$ cat config.mk
export PLATFORM = asap7
export DESIGN_NAME = add_seq
export DESIGN_NICKNAME = d
export VERILOG_FILES = /design/src/rtl/add_seq.sv
export SDC_FILE = /design/constraint.sdc
export NUM_CORES = 1
export LEC_CHECK = 0
export BUFFER_PORTS_ARGS = -buffer_cell BUFx4_ASAP7_75t_R
export CORE_MARGIN = 2
export CORE_UTILIZATION = 51
export CORNER = TC
export CTS_BUF_LIST = BUFx4_ASAP7_75t_R BUFx8_ASAP7_75t_R
export CTS_CLUSTER_SIZE = 40
export DETAILED_ROUTE_END_ITERATION = 12
export GPL_TIMING_DRIVEN = 0
export PLACE_DENSITY = 0.76
export SYNTH_ARGS = -nofsm -noshare
export SYNTH_HDL_FRONTEND = slang
export SYNTH_SLANG_ARGS = --single-unit
$ cat constraint.sdc
# times in ps, capacitances in fF
create_clock -name clk -period 190 [get_ports clk]
set_input_delay 9.5 -clock clk [delete_from_list [all_inputs] [get_ports clk]]
set_output_delay 9.5 -clock clk [all_outputs]
set_load 5 [all_outputs]
$ cat src/rtl/add_seq.sv
// Byte-serial multi-byte adder: feeds one byte pair per cycle to an external 8-bit adder and rippling the carry.
// Optional build macro ADD_SEQ_SUB_EN adds a 'sub' input that turns the operation into op_a - op_b.
module add_seq #(
  parameter int NBYTES = 4
) (
  input  logic                clk,
  input  logic                rst_n,
  input  logic                in_valid,
  output logic                in_ready,
  input  logic [8*NBYTES-1:0] op_a,
  input  logic [8*NBYTES-1:0] op_b,
  input  logic                cin,
`ifdef ADD_SEQ_SUB_EN
  input  logic                sub,
`endif
  output logic [7:0]          add_a,
  output logic [7:0]          add_b,
  output logic                add_ci,
  input  logic [7:0]          add_x,
  input  logic                add_co,
  output logic                out_valid,
  input  logic                out_ready,
  output logic [8*NBYTES-1:0] sum,
  output logic                cout,
  output logic [1:0]          dbg_state
);

  localparam int W  = 8*NBYTES;
  localparam int IW = $clog2(NBYTES);

  typedef enum logic [1:0] {
    IDLE = 2'd0,
    RUN  = 2'd1,
    DONE = 2'd2
  } state_t;

  state_t        state;
  state_t        state_nxt;
  logic [IW-1:0] idx;
  logic [W-1:0]  a_q;
  logic [W-1:0]  b_q;
  logic [W-1:0]  sum_q;
  logic          carry;
  logic          cout_q;
  logic          sub_q;
  logic          init_carry;
  logic [7:0]    a_byte;
  logic [7:0]    b_byte;
  logic          accept;
  logic          last;
  logic          fire_out;

  // Handshakes: a transfer happens on a rising edge where valid and ready are
  // both high; in_ready depends only on state, and out_valid/sum/cout stay
  // stable until out_ready is seen.
  assign accept   = in_valid && (state == IDLE);
  assign fire_out = out_ready && (state == DONE);
  assign last     = (idx == IW'(NBYTES-1));

`ifdef ADD_SEQ_SUB_EN
  // Subtraction is a + ~b + 1, so the incoming carry is forced high.
  assign init_carry = sub | cin;

  always_ff @(posedge clk or negedge rst_n) begin
    if (!rst_n) begin
      sub_q <= 1'b0;
    end else if (accept) begin
      sub_q <= sub;
    end
  end
`else
  assign init_carry = cin;
  assign sub_q      = 1'b0;
`endif

  always_ff @(posedge clk or negedge rst_n) begin
    if (!rst_n) begin
      state <= IDLE;
    end else begin
      state <= state_nxt;
    end
  end

  always_comb begin
    state_nxt = state;
    case (state)
      IDLE:    if (accept) state_nxt = RUN;
      RUN:     if (last) state_nxt = DONE;
      DONE:    if (fire_out) state_nxt = IDLE;
      default: state_nxt = IDLE;
    endcase
  end

  always_comb begin
    a_byte = '0;
    b_byte = '0;
    for (int i = 0; i < NBYTES; i++) begin
      if (idx == IW'(i)) begin
        a_byte = a_q[8*i +: 8];
        b_byte = b_q[8*i +: 8];
      end
    end
  end

  // Adder-stage operands are only live in RUN so the external adder sees zeros otherwise.
  always_comb begin
    add_a  = '0;
    add_b  = '0;
    add_ci = 1'b0;
    if (state == RUN) begin
      add_a  = a_byte;
      add_b  = b_byte ^ {8{sub_q}};
      add_ci = carry;
    end
  end

  always_ff @(posedge clk or negedge rst_n) begin
    if (!rst_n) begin
      idx    <= '0;
      carry  <= 1'b0;
      a_q    <= '0;
      b_q    <= '0;
      sum_q  <= '0;
      cout_q <= 1'b0;
    end else if (accept) begin
      a_q   <= op_a;
      b_q   <= op_b;
      idx   <= '0;
      carry <= init_carry;
    end else if (state == RUN) begin
      for (int i = 0; i < NBYTES; i++) begin
        if (idx == IW'(i)) sum_q[8*i +: 8] <= add_x;
      end
      carry <= add_co;
      idx   <= last ? '0 : idx + IW'(1);
      if (last) cout_q <= add_co;
    end
  end

  assign in_ready  = (state == IDLE);
  assign out_valid = (state == DONE);
  assign sum       = sum_q;
  assign cout      = cout_q;
  assign dbg_state = state;

endmodule

==> results of run 1 <==
## per-stage QoR
step | util [%] | power [mW] | TNS [ps]
floorplan | - | 3.25 | -1131
global placement | 70.7 | 3.84 | -2448
detailed placement | 70.7 | 3.87 | -2494
CTS | 86.2 | 4.71 | -8612
global route | 87.4 | 4.99 | -9955
finish | 87.4 | 4.86 | -9479
## cell usage after synthesis, types with 2 or more instances
master	number
DFFASRHQNx1	102
NOR2x1	65
BUFx2	11
AND4x1	17
BUFx6f	3
OR4x1	3
AO33x2	16
BUFx3	13
AND2x2	3
AND2x4	2
AND5x1	8
INVx3	2
INVx1	36
BUFx4f	3
AND3x1	13
AO21x1	43
AO21x2	56
NAND2x1	64
BUFx12f	7
## registers in the layout, indices dropped and copies added (netlist names)
name / flops
a_q: 32
b_q: 32
carry: 1
cout: 1
dbg_state: 2
idx: 2
sum: 32
## cell families after synthesis
kind of cell | Yosys count | synth area share, %
compound gates | 120 | 17.0
buf+inv | 76 | 8.58
other cells | 1 | 0.0592
simple gates | 177 | 22.1
flops | 102 | 52.3
## worst max-delay path, stage by stage (launching register included)
cell,delay (ps)
DFFASRHQNx1,79
INVx2,22
AND3x4,37
BUFx6f,23
AO33x2,41
BUFx6f,21
## worst min path at each step
stage,to,slack (ps),cells after the start
CTS,idx[0],0.01,4
floorplan,a_q[0],-12,0
global placement,b_q[20],42,2
global route,b_q[21],0.05,4
finish,sum[25],1,2
detailed placement,b_q[20],42,2
## area by class of cell
| type | count | area, µm² | share of cell area [%] |
|---|---|---|---|
| plain buffers | 37 | 6.56 | 5.42 |
| clock buffers | 12 | 1.37 | 1.13 |
| clock inverters | 4 | 0.248 | 0.205 |
| inverters | 39 | 1.91 | 1.58 |
| multi-input cells | 297 | 32.7 | 27.0 |
| flip-flops and latches | 102 | 38.7 | 31.9 |
| well taps | 86 | 2.51 | 2.07 |
| tie cells | 102 | 4.46 | 3.69 |
| repair buffers | 331 | 32.6 | 27.0 |
## power by group through the flow
stage	registers, mW	clock network (mW)	logic (mW)
5_1_grt	1.37	0.360	3.26
2_1_floorplan	1.33	0	1.92
3_3_place_gp	1.35	0	2.49
3_5_place_dp	1.36	0	2.51
6_report	1.36	0.344	3.17
4_1_cts	1.35	0.341	3.02
## per-layer routing
metal,vias up,GRT usage (%),routed length (µm)
M7,-,0,0
M6,0,0,0
M5,0,3.66,104
M4,91,3.53,310
M3,649,22.9,1230
M2,3620,21.3,695
M1,2388,-,-
## timing repair
| item | 4_1_cts | 5_1_grt |
|---|---|---|
| setup buffers | 19 | 10 |
| endpoints found under the setup margin | 121 | 135 |
| hold endpoints to repair | 157 | 3 |
| hold buffers | 152 | 3 |
| pin swaps | 27 | 2 |
| cloned | 17 | 1 |
| gates resized for setup | 141 | 27 |
==> results.yml, run 1 <==
outcome:
  status: "finished with violations"
  violations: "negative setup slack"
final_layout:
  n_antenna_cell: 0
  area_growth_pct: 63.9
  fillers: 458
  most-common-layout-cells: "BUFx2 (160), BUFx4 (110), DFFASRHQNx1 (102), TIEHIx1 (102), NAND2x1 (64)"
  final_area_um2: 121
  mostFrequentLayoutCell: "BUFx2"
  layout-drive-gt1-share_pct: 57.8
  finalNonFillerCells: 1010
  nets: 997
hold_path:
  hold_path_class: "input port to async pin"
critical_path:
  critPathCaptureType: "output pin"
  endpoint: "add_a[3]"
  cp-startpoint: "idx[1]"
  cp-start-kind: "flip-flop"
  r2r_slack_ps: -91
  r2r-start: "dbg_state[1]"
  crit_required_ps: 181
  r2r_end: "b_q[5]"
  cp_max_fo: 8
  reg2regPathDepth: 9
  worstPathArrival_ps: 294
  critPathKind: "flip-flop to output pin"
global_routing:
  grt_overflow: 0
  grt_max_degree: 103
  grt_pass1_vias: 6375
  grt_pass1_wl_um: 3500
  grt_usage_pct: 10.6
timing:
  final.min_clock_period_ps: 303
  finalSetupViolations: 123
  hold_viol: 0
  finalWorstSetupSlack_ps: -113
  slew_headroom_pct: 23.4
  drv_slew: 0
  fmax_mhz: 3300
  rsz0062_at_grt: "yes"
  max_slew.worst_pin.slew_ps: 245
  hold_ws_ps: 0.963
  fin_worst_skew_ps: 5.24
  fin_crit_sh_pct: 160
power:
  leakagePower_nw: 102
  p_clk_share_pct: 7.1
  p_per_area_nw_per_um2: 40200
  peakVddDrop_uv: 18200
  power_frac_comb_pct: 65.1
  power_switching_mw: 1.97
  p_int_mw: 2.89
  swShare_pct: 40.6
  seqPwrFrac_pct: 27.9
placed_design:
  hpwlAfterDp_um: 1390
  gp_congestion: 0.569
  dpl_cell_area_um2: 98.0
  portBuffers: 131
  dp_cells: 794
  place_ws_ps: -52.7
logic_synthesis:
  yosysTopAreaCell: "DFFASRHQNx1"
  async_reset_ff_share_pct: 100
  synth_area_per_cell_um2: 0.155
  ys_seq_area_share_pct: 52.3
  synth-seq-cells: 102
  syn_area_um2: 73.9
  synth.top_cell.area_share_pct: 52.3
  synthTopCellsByArea: "DFFASRHQNx1 (52%), AO21x2 (7.7%), NOR2x1 (7.7%)"
  synth_top_flop_cell: "DFFASRHQNx1"
  ys_types: 28
  yosysWarningCount: 1
  syn_inst: 476
routing:
  vias: 6748
  firstDrtPassIters: 4
  drcViolationCount: 0
  wl_um: 2340
  routedWlPerCell_um: 2.32
  ant_nets: 0
  vias_per_cell: 6.68
  drt_iter0_markers: 149
clock_tree:
  cts_tree: "built"
  htreeDepth: 3
  cts_buffer_depth: 2
  clk_pin_slew_worst_paths_ps: 29
  clkLatencyLatePin_ps: 66
  cts_made_buffers: 9
  cts_root_buf: "BUFx4"
  cts_sinks: 102
floorplan:
  die_x_um: 16.0
  coreArea_um2: 139
  io_pins: 132
  dieArea_um2: 257
  fp.dieH_um: 16.0
  fp-row-count: 43
  initial_core_util_pct: 53.3
job:
  maxCapViolations: 0
(Power assumes the default switching activity.)
==> run 2: changes to the inputs <==
- RECOVER_POWER: unset -> 50
==> results.yml, run 2 (synthesis results as in run 1) <==
critical_path:
  path_depth: 5
  r2r_slack_ps: -91
  crit_required_ps: 181
  cp_max_fo: 8
  path_cells: "INVx2, AND3x4, BUFx6f, AO33x2, BUFx6f"
  r2r_end: "b_q[5]"
  r2r-start: "dbg_state[1]"
  reg2regPathDepth: 9
  path_buf_inv: 3
  cpLargestDelayFamily: "flip-flops"
  critPathKind: "flip-flop to output pin"
  cpMaxStageDelayCell: "DFFASRHQNx1"
  cp-start-kind: "flip-flop"
  critical_path.max_stage_delay_ps: 79
  worstPathArrival_ps: 294
  critPathCaptureType: "output pin"
  crit_top_cell: "BUFx6f"
clock_tree:
  clkLatencyLatePin_ps: 66
  cts_sinks: 102
  cts_tree: "built"
  clk_pin_slew_worst_paths_ps: 29
  htreeDepth: 3
  cts_root_buf: "BUFx4"
  cts_made_buffers: 9
  cts_buffer_depth: 2
global_routing:
  grt_usage_pct: 10.6
  grt_pass1_vias: 6375
  grt_overflow: 0
  grt_max_degree: 103
  grt_pass1_wl_um: 3500
timing:
  slew_headroom_pct: -39.1
  tns_ps: -9479
  fin_crit_sh_pct: 160
  fmax_mhz: 3300
  fin_worst_skew_ps: 5.24
  final.min_clock_period_ps: 303
  finalWorstSetupSlack_ps: -113
  hold_viol: 0
  drv_slew: 103
  hold_ws_ps: 2.40
  rsz0062_at_grt: "yes"
  finalSetupViolations: 123
  max_slew.worst_pin.slew_ps: 445
floorplan:
  fp-row-count: 43
  initial_core_util_pct: 53.3
  fp.dieH_um: 16.0
  io_pins: 132
  coreArea_um2: 139
  dieArea_um2: 257
  die_x_um: 16.0
routing:
  wl_m3_um: 1230
  highest_layer: "M5"
  drcViolationCount: 0
  routedWlPerCell_um: 2.32
  wl_um: 2340
  wl_m4_um: 310
  vias: 6748
  drt_iter0_markers: 149
  ant_nets: 0
  firstDrtPassIters: 4
  vias_per_cell: 6.68
  m2_length_um: 695
outcome:
  status: "finished with violations"
  violations: "max-slew violations, negative setup slack"
hold_path:
  hp-start: "add_x[0]"
  hold_path_class: "input port to flip-flop"
  hold_end: "sum[0]"
  holdPathStages: 4
power:
  p_per_area_nw_per_um2: 40200
  peakVddDrop_uv: 18200
  power_mw: 4.86
  leakagePower_nw: 102
placed_design:
  portBuffers: 131
  gp_congestion: 0.569
  place_ws_ps: -52.7
  hpwlAfterDp_um: 1390
final_layout:
  nets: 997
  multiInputGateArea_um2: 32.7
  n_antenna_cell: 0
  most-common-layout-cells: "BUFx2 (161), BUFx4 (109), DFFASRHQNx1 (102), TIEHIx1 (102), NAND2x1 (64)"
  fin_util_pct: 87.4
  area_growth_pct: 63.8
  ff_latch_area_um2: 38.7
  fillers: 459
  layout-drive-gt1-share_pct: 57.8
  mostFrequentLayoutCell: "BUFx2"
job:
  maxCapViolations: 0
-- run 2: report_power, final --
part	internal (mW)	leakage, nW	switching [mW]
Clock	0.136	1.90	0.207
Sequential	1.07	17.4	0.288
Combinational	1.69	82.8	1.48
Total	2.89	102	1.97
-- run 2: worst max path at each step --
stage / startpoint / to / slack [ps]
after floorplan: dbg_state[1] / add_a[1] / -19
after global placement: idx[1] / add_a[6] / -53
after detailed placement: idx[1] / add_a[6] / -53
after CTS: dbg_state[1] / add_a[6] / -108
after global routing: idx[1] / add_a[3] / -119
final: idx[1] / add_a[3] / -113
-- run 2: final cells by class --
| class | count | share of cell area, % |
|---|---|---|
| Sequential cell | 102 | 31.9 |
| Multi-Input combinational cell | 297 | 27.0 |
| Timing Repair Buffer | 331 | 26.9 |
| Buffer | 37 | 5.42 |
| Tie cell | 102 | 3.69 |
| Tap cell | 86 | 2.07 |
| Inverter | 39 | 1.58 |
| Clock buffer | 12 | 1.13 |
| Clock inverter | 4 | 0.205 |
-- run 2: routing by layer --
metal | track usage, % | vias to the layer above
M7 | 0 | -
M6 | 0 | 0
M5 | 3.66 | 0
M4 | 3.53 | 91
M3 | 22.9 | 649
M2 | 21.3 | 3620
M1 | - | 2388
-- run 2: metrics by stage --
| step | instance area, µm² | instances |
|---|---|---|
| 2_1_floorplan | 82.1 | 577 |
| 3_3_place_gp | 98.0 | 794 |
| 3_5_place_dp | 98.0 | 794 |
| 4_1_cts | 119 | 998 |
| 5_1_grt | 121 | 1010 |
| 6_report | 121 | 1010 |
-- run 2: tightest hold or removal path, cell delays in order --
cell,delay (ps)
BUFx2,15
BUFx4,26
AND4x1,18
AO21x1,18
-- run 2: timing repair --
action | 4_1_cts | 5_1_grt
gates cloned | 17 | 1
setup buffers | 19 | 10
resized for setup | 141 | 27
pin swaps | 27 | 2
endpoints found under the setup margin | 121 | 135
hold endpoints to repair | 157 | 3
hold buffers | 152 | 3
==> run 3: changes to the inputs <==
- clock period: 190 -> 250 ps (I/O delays scaled with it)
==> results.yml, run 3 (synthesis results as in run 1) <==
outcome:
  violations: "max-slew violations, negative setup slack"
  status: "finished with violations"
placed_design:
  dpl_cell_area_um2: 94.2
  gp_congestion: 0.564
  hpwlAfterDp_um: 1400
  portBuffers: 131
critical_path:
  cpMaxStageDelayCell: "DFFASRHQNx1"
  worstPathArrival_ps: 284
  endpoint: "add_a[6]"
  cp-start-kind: "flip-flop"
  critPathCaptureType: "output pin"
  r2r_end: "a_q[21]"
  path_buf_inv: 2
  path_depth: 5
  critPathKind: "flip-flop to output pin"
  cp-startpoint: "idx[1]"
  cp_max_fo: 5
  r2r_slack_ps: -33
  critical_path.max_stage_delay_ps: 79
  cpLargestDelayFamily: "flip-flops"
  path_cells: "AND2x4, AND2x4, BUFx6f, AO33x2, BUFx6f"
  crit_required_ps: 238
  r2r-start: "dbg_state[1]"
  reg2regPathDepth: 9
clock_tree:
  htreeDepth: 3
  cts_root_buf: "BUFx4"
  clk_pin_slew_worst_paths_ps: 31
  cts_made_buffers: 9
  cts_buffer_depth: 2
  clkLatencyLatePin_ps: 67
  cts_sinks: 102
  cts_tree: "built"
timing:
  fin_crit_sh_pct: 119
  finalWorstSetupSlack_ps: -46.8
  hold_viol: 0
  fin_worst_skew_ps: 4.73
  rsz0062_at_grt: "yes"
  final.min_clock_period_ps: 297
  finalSetupViolations: 108
  slew_headroom_pct: -42.5
  drv_slew: 103
  max_slew.worst_pin.slew_ps: 456
  fmax_mhz: 3370
floorplan:
  dieArea_um2: 257
  fp-row-count: 43
  initial_core_util_pct: 53.3
  io_pins: 132
  coreArea_um2: 139
  die_x_um: 16.0
  fp.dieH_um: 16.0
global_routing:
  grt_usage_pct: 9.35
  grt_pass1_vias: 5885
  grt_pass1_wl_um: 3120
  grt_max_degree: 103
  grt_overflow: 0
power:
  power_mw: 3.51
  peakVddDrop_uv: 12400
  leakagePower_nw: 97.5
  p_per_area_nw_per_um2: 30100
final_layout:
  fin_util_pct: 84.2
  final_area_um2: 117
  multiInputGateArea_um2: 30.2
  layout-drive-gt1-share_pct: 52.2
  mostFrequentLayoutCell: "BUFx2"
  area_growth_pct: 57.9
  ff_latch_area_um2: 38.7
  most-common-layout-cells: "BUFx2 (158), BUFx4 (120), DFFASRHQNx1 (102), TIEHIx1 (102), NAND2x1 (63)"
  nets: 981
  n_antenna_cell: 0
  fillers: 561
routing:
  vias_per_cell: 6.52
  m2_length_um: 697
  drcViolationCount: 0
  vias: 6477
  firstDrtPassIters: 4
  wl_um: 2210
  wl_m3_um: 1130
  routedWlPerCell_um: 2.22
  drt_iter0_markers: 252
  ant_nets: 0
  wl_m4_um: 281
hold_path:
  hold_path_class: "input port to flip-flop"
job:
  maxCapViolations: 0
## run 3: how the worst min path moves through the flow
| stage | start | endpoint | cells past startpoint | slack (ps) |
|---|---|---|---|---|
| finish | add_x[7] | sum[15] | 4 | 2 |
| global route | op_b[25] | b_q[25] | 4 | -0.4 |
| CTS | add_x[0] | sum[8] | 4 | 0.2 |
| detailed placement | op_b[21] | b_q[21] | 2 | 45 |
| global placement | op_b[20] | b_q[20] | 2 | 45 |
| floorplan | rst_n | a_q[0] | 0 | -9 |
## run 3: where the power goes
group	switching (mW)	internal, mW
combinational	1.06	1.19
sequential	0.185	0.811
clock	0.167	0.0948
total	1.41	2.09
## run 3: metrics by stage
stage	hold WS, ps	setup WS [ps]	setup TNS (ps)	std cells
after floorplan	-8.66	33.1	0	577
after global placement	44.8	-7.31	-51.6	794
after detailed placement	44.9	-7.66	-55.9	794
after CTS	0.213	-46.9	-2295	967
after global routing	-0.381	-57.4	-3518	994
final	2.30	-46.8	-2776	994
## run 3: layout make-up
| type | instances | share of cell area, % |
|---|---|---|
| Clock inverter | 5 | 0.350 |
| Buffer | 36 | 5.20 |
| Clock buffer | 11 | 1.02 |
| Multi-Input combinational cell | 297 | 25.9 |
| Timing Repair Buffer | 316 | 26.8 |
| Tap cell | 86 | 2.15 |
| Inverter | 39 | 1.64 |
| Tie cell | 102 | 3.82 |
| Sequential cell | 102 | 33.1 |
## run 3: tightest hold or removal path, stage by stage
cell and delay [ps]:
BUFx2 15, BUFx4 26, AND3x1 16, AO21x1 17
## run 3: metal layers
layer / GRT usage (%) / vias to the layer above
M1: - / 2356
M7: 0 / -
M3: 19.4 / 582
M5: 3.14 / 2
M6: 0 / 0
M2: 19.9 / 3455
M4: 3.12 / 82
## run 3: repair_timing
| item | CTS | global route |
|---|---|---|
| endpoints found under the setup margin | 18 | 91 |
| cloned | 3 | 11 |
| pin swaps | 20 | 33 |
| hold endpoints to repair | 129 | 11 |
| resized for setup | 85 | 79 |
| setup buffers | 12 | 9 |
| hold buffers | 142 | 9 |
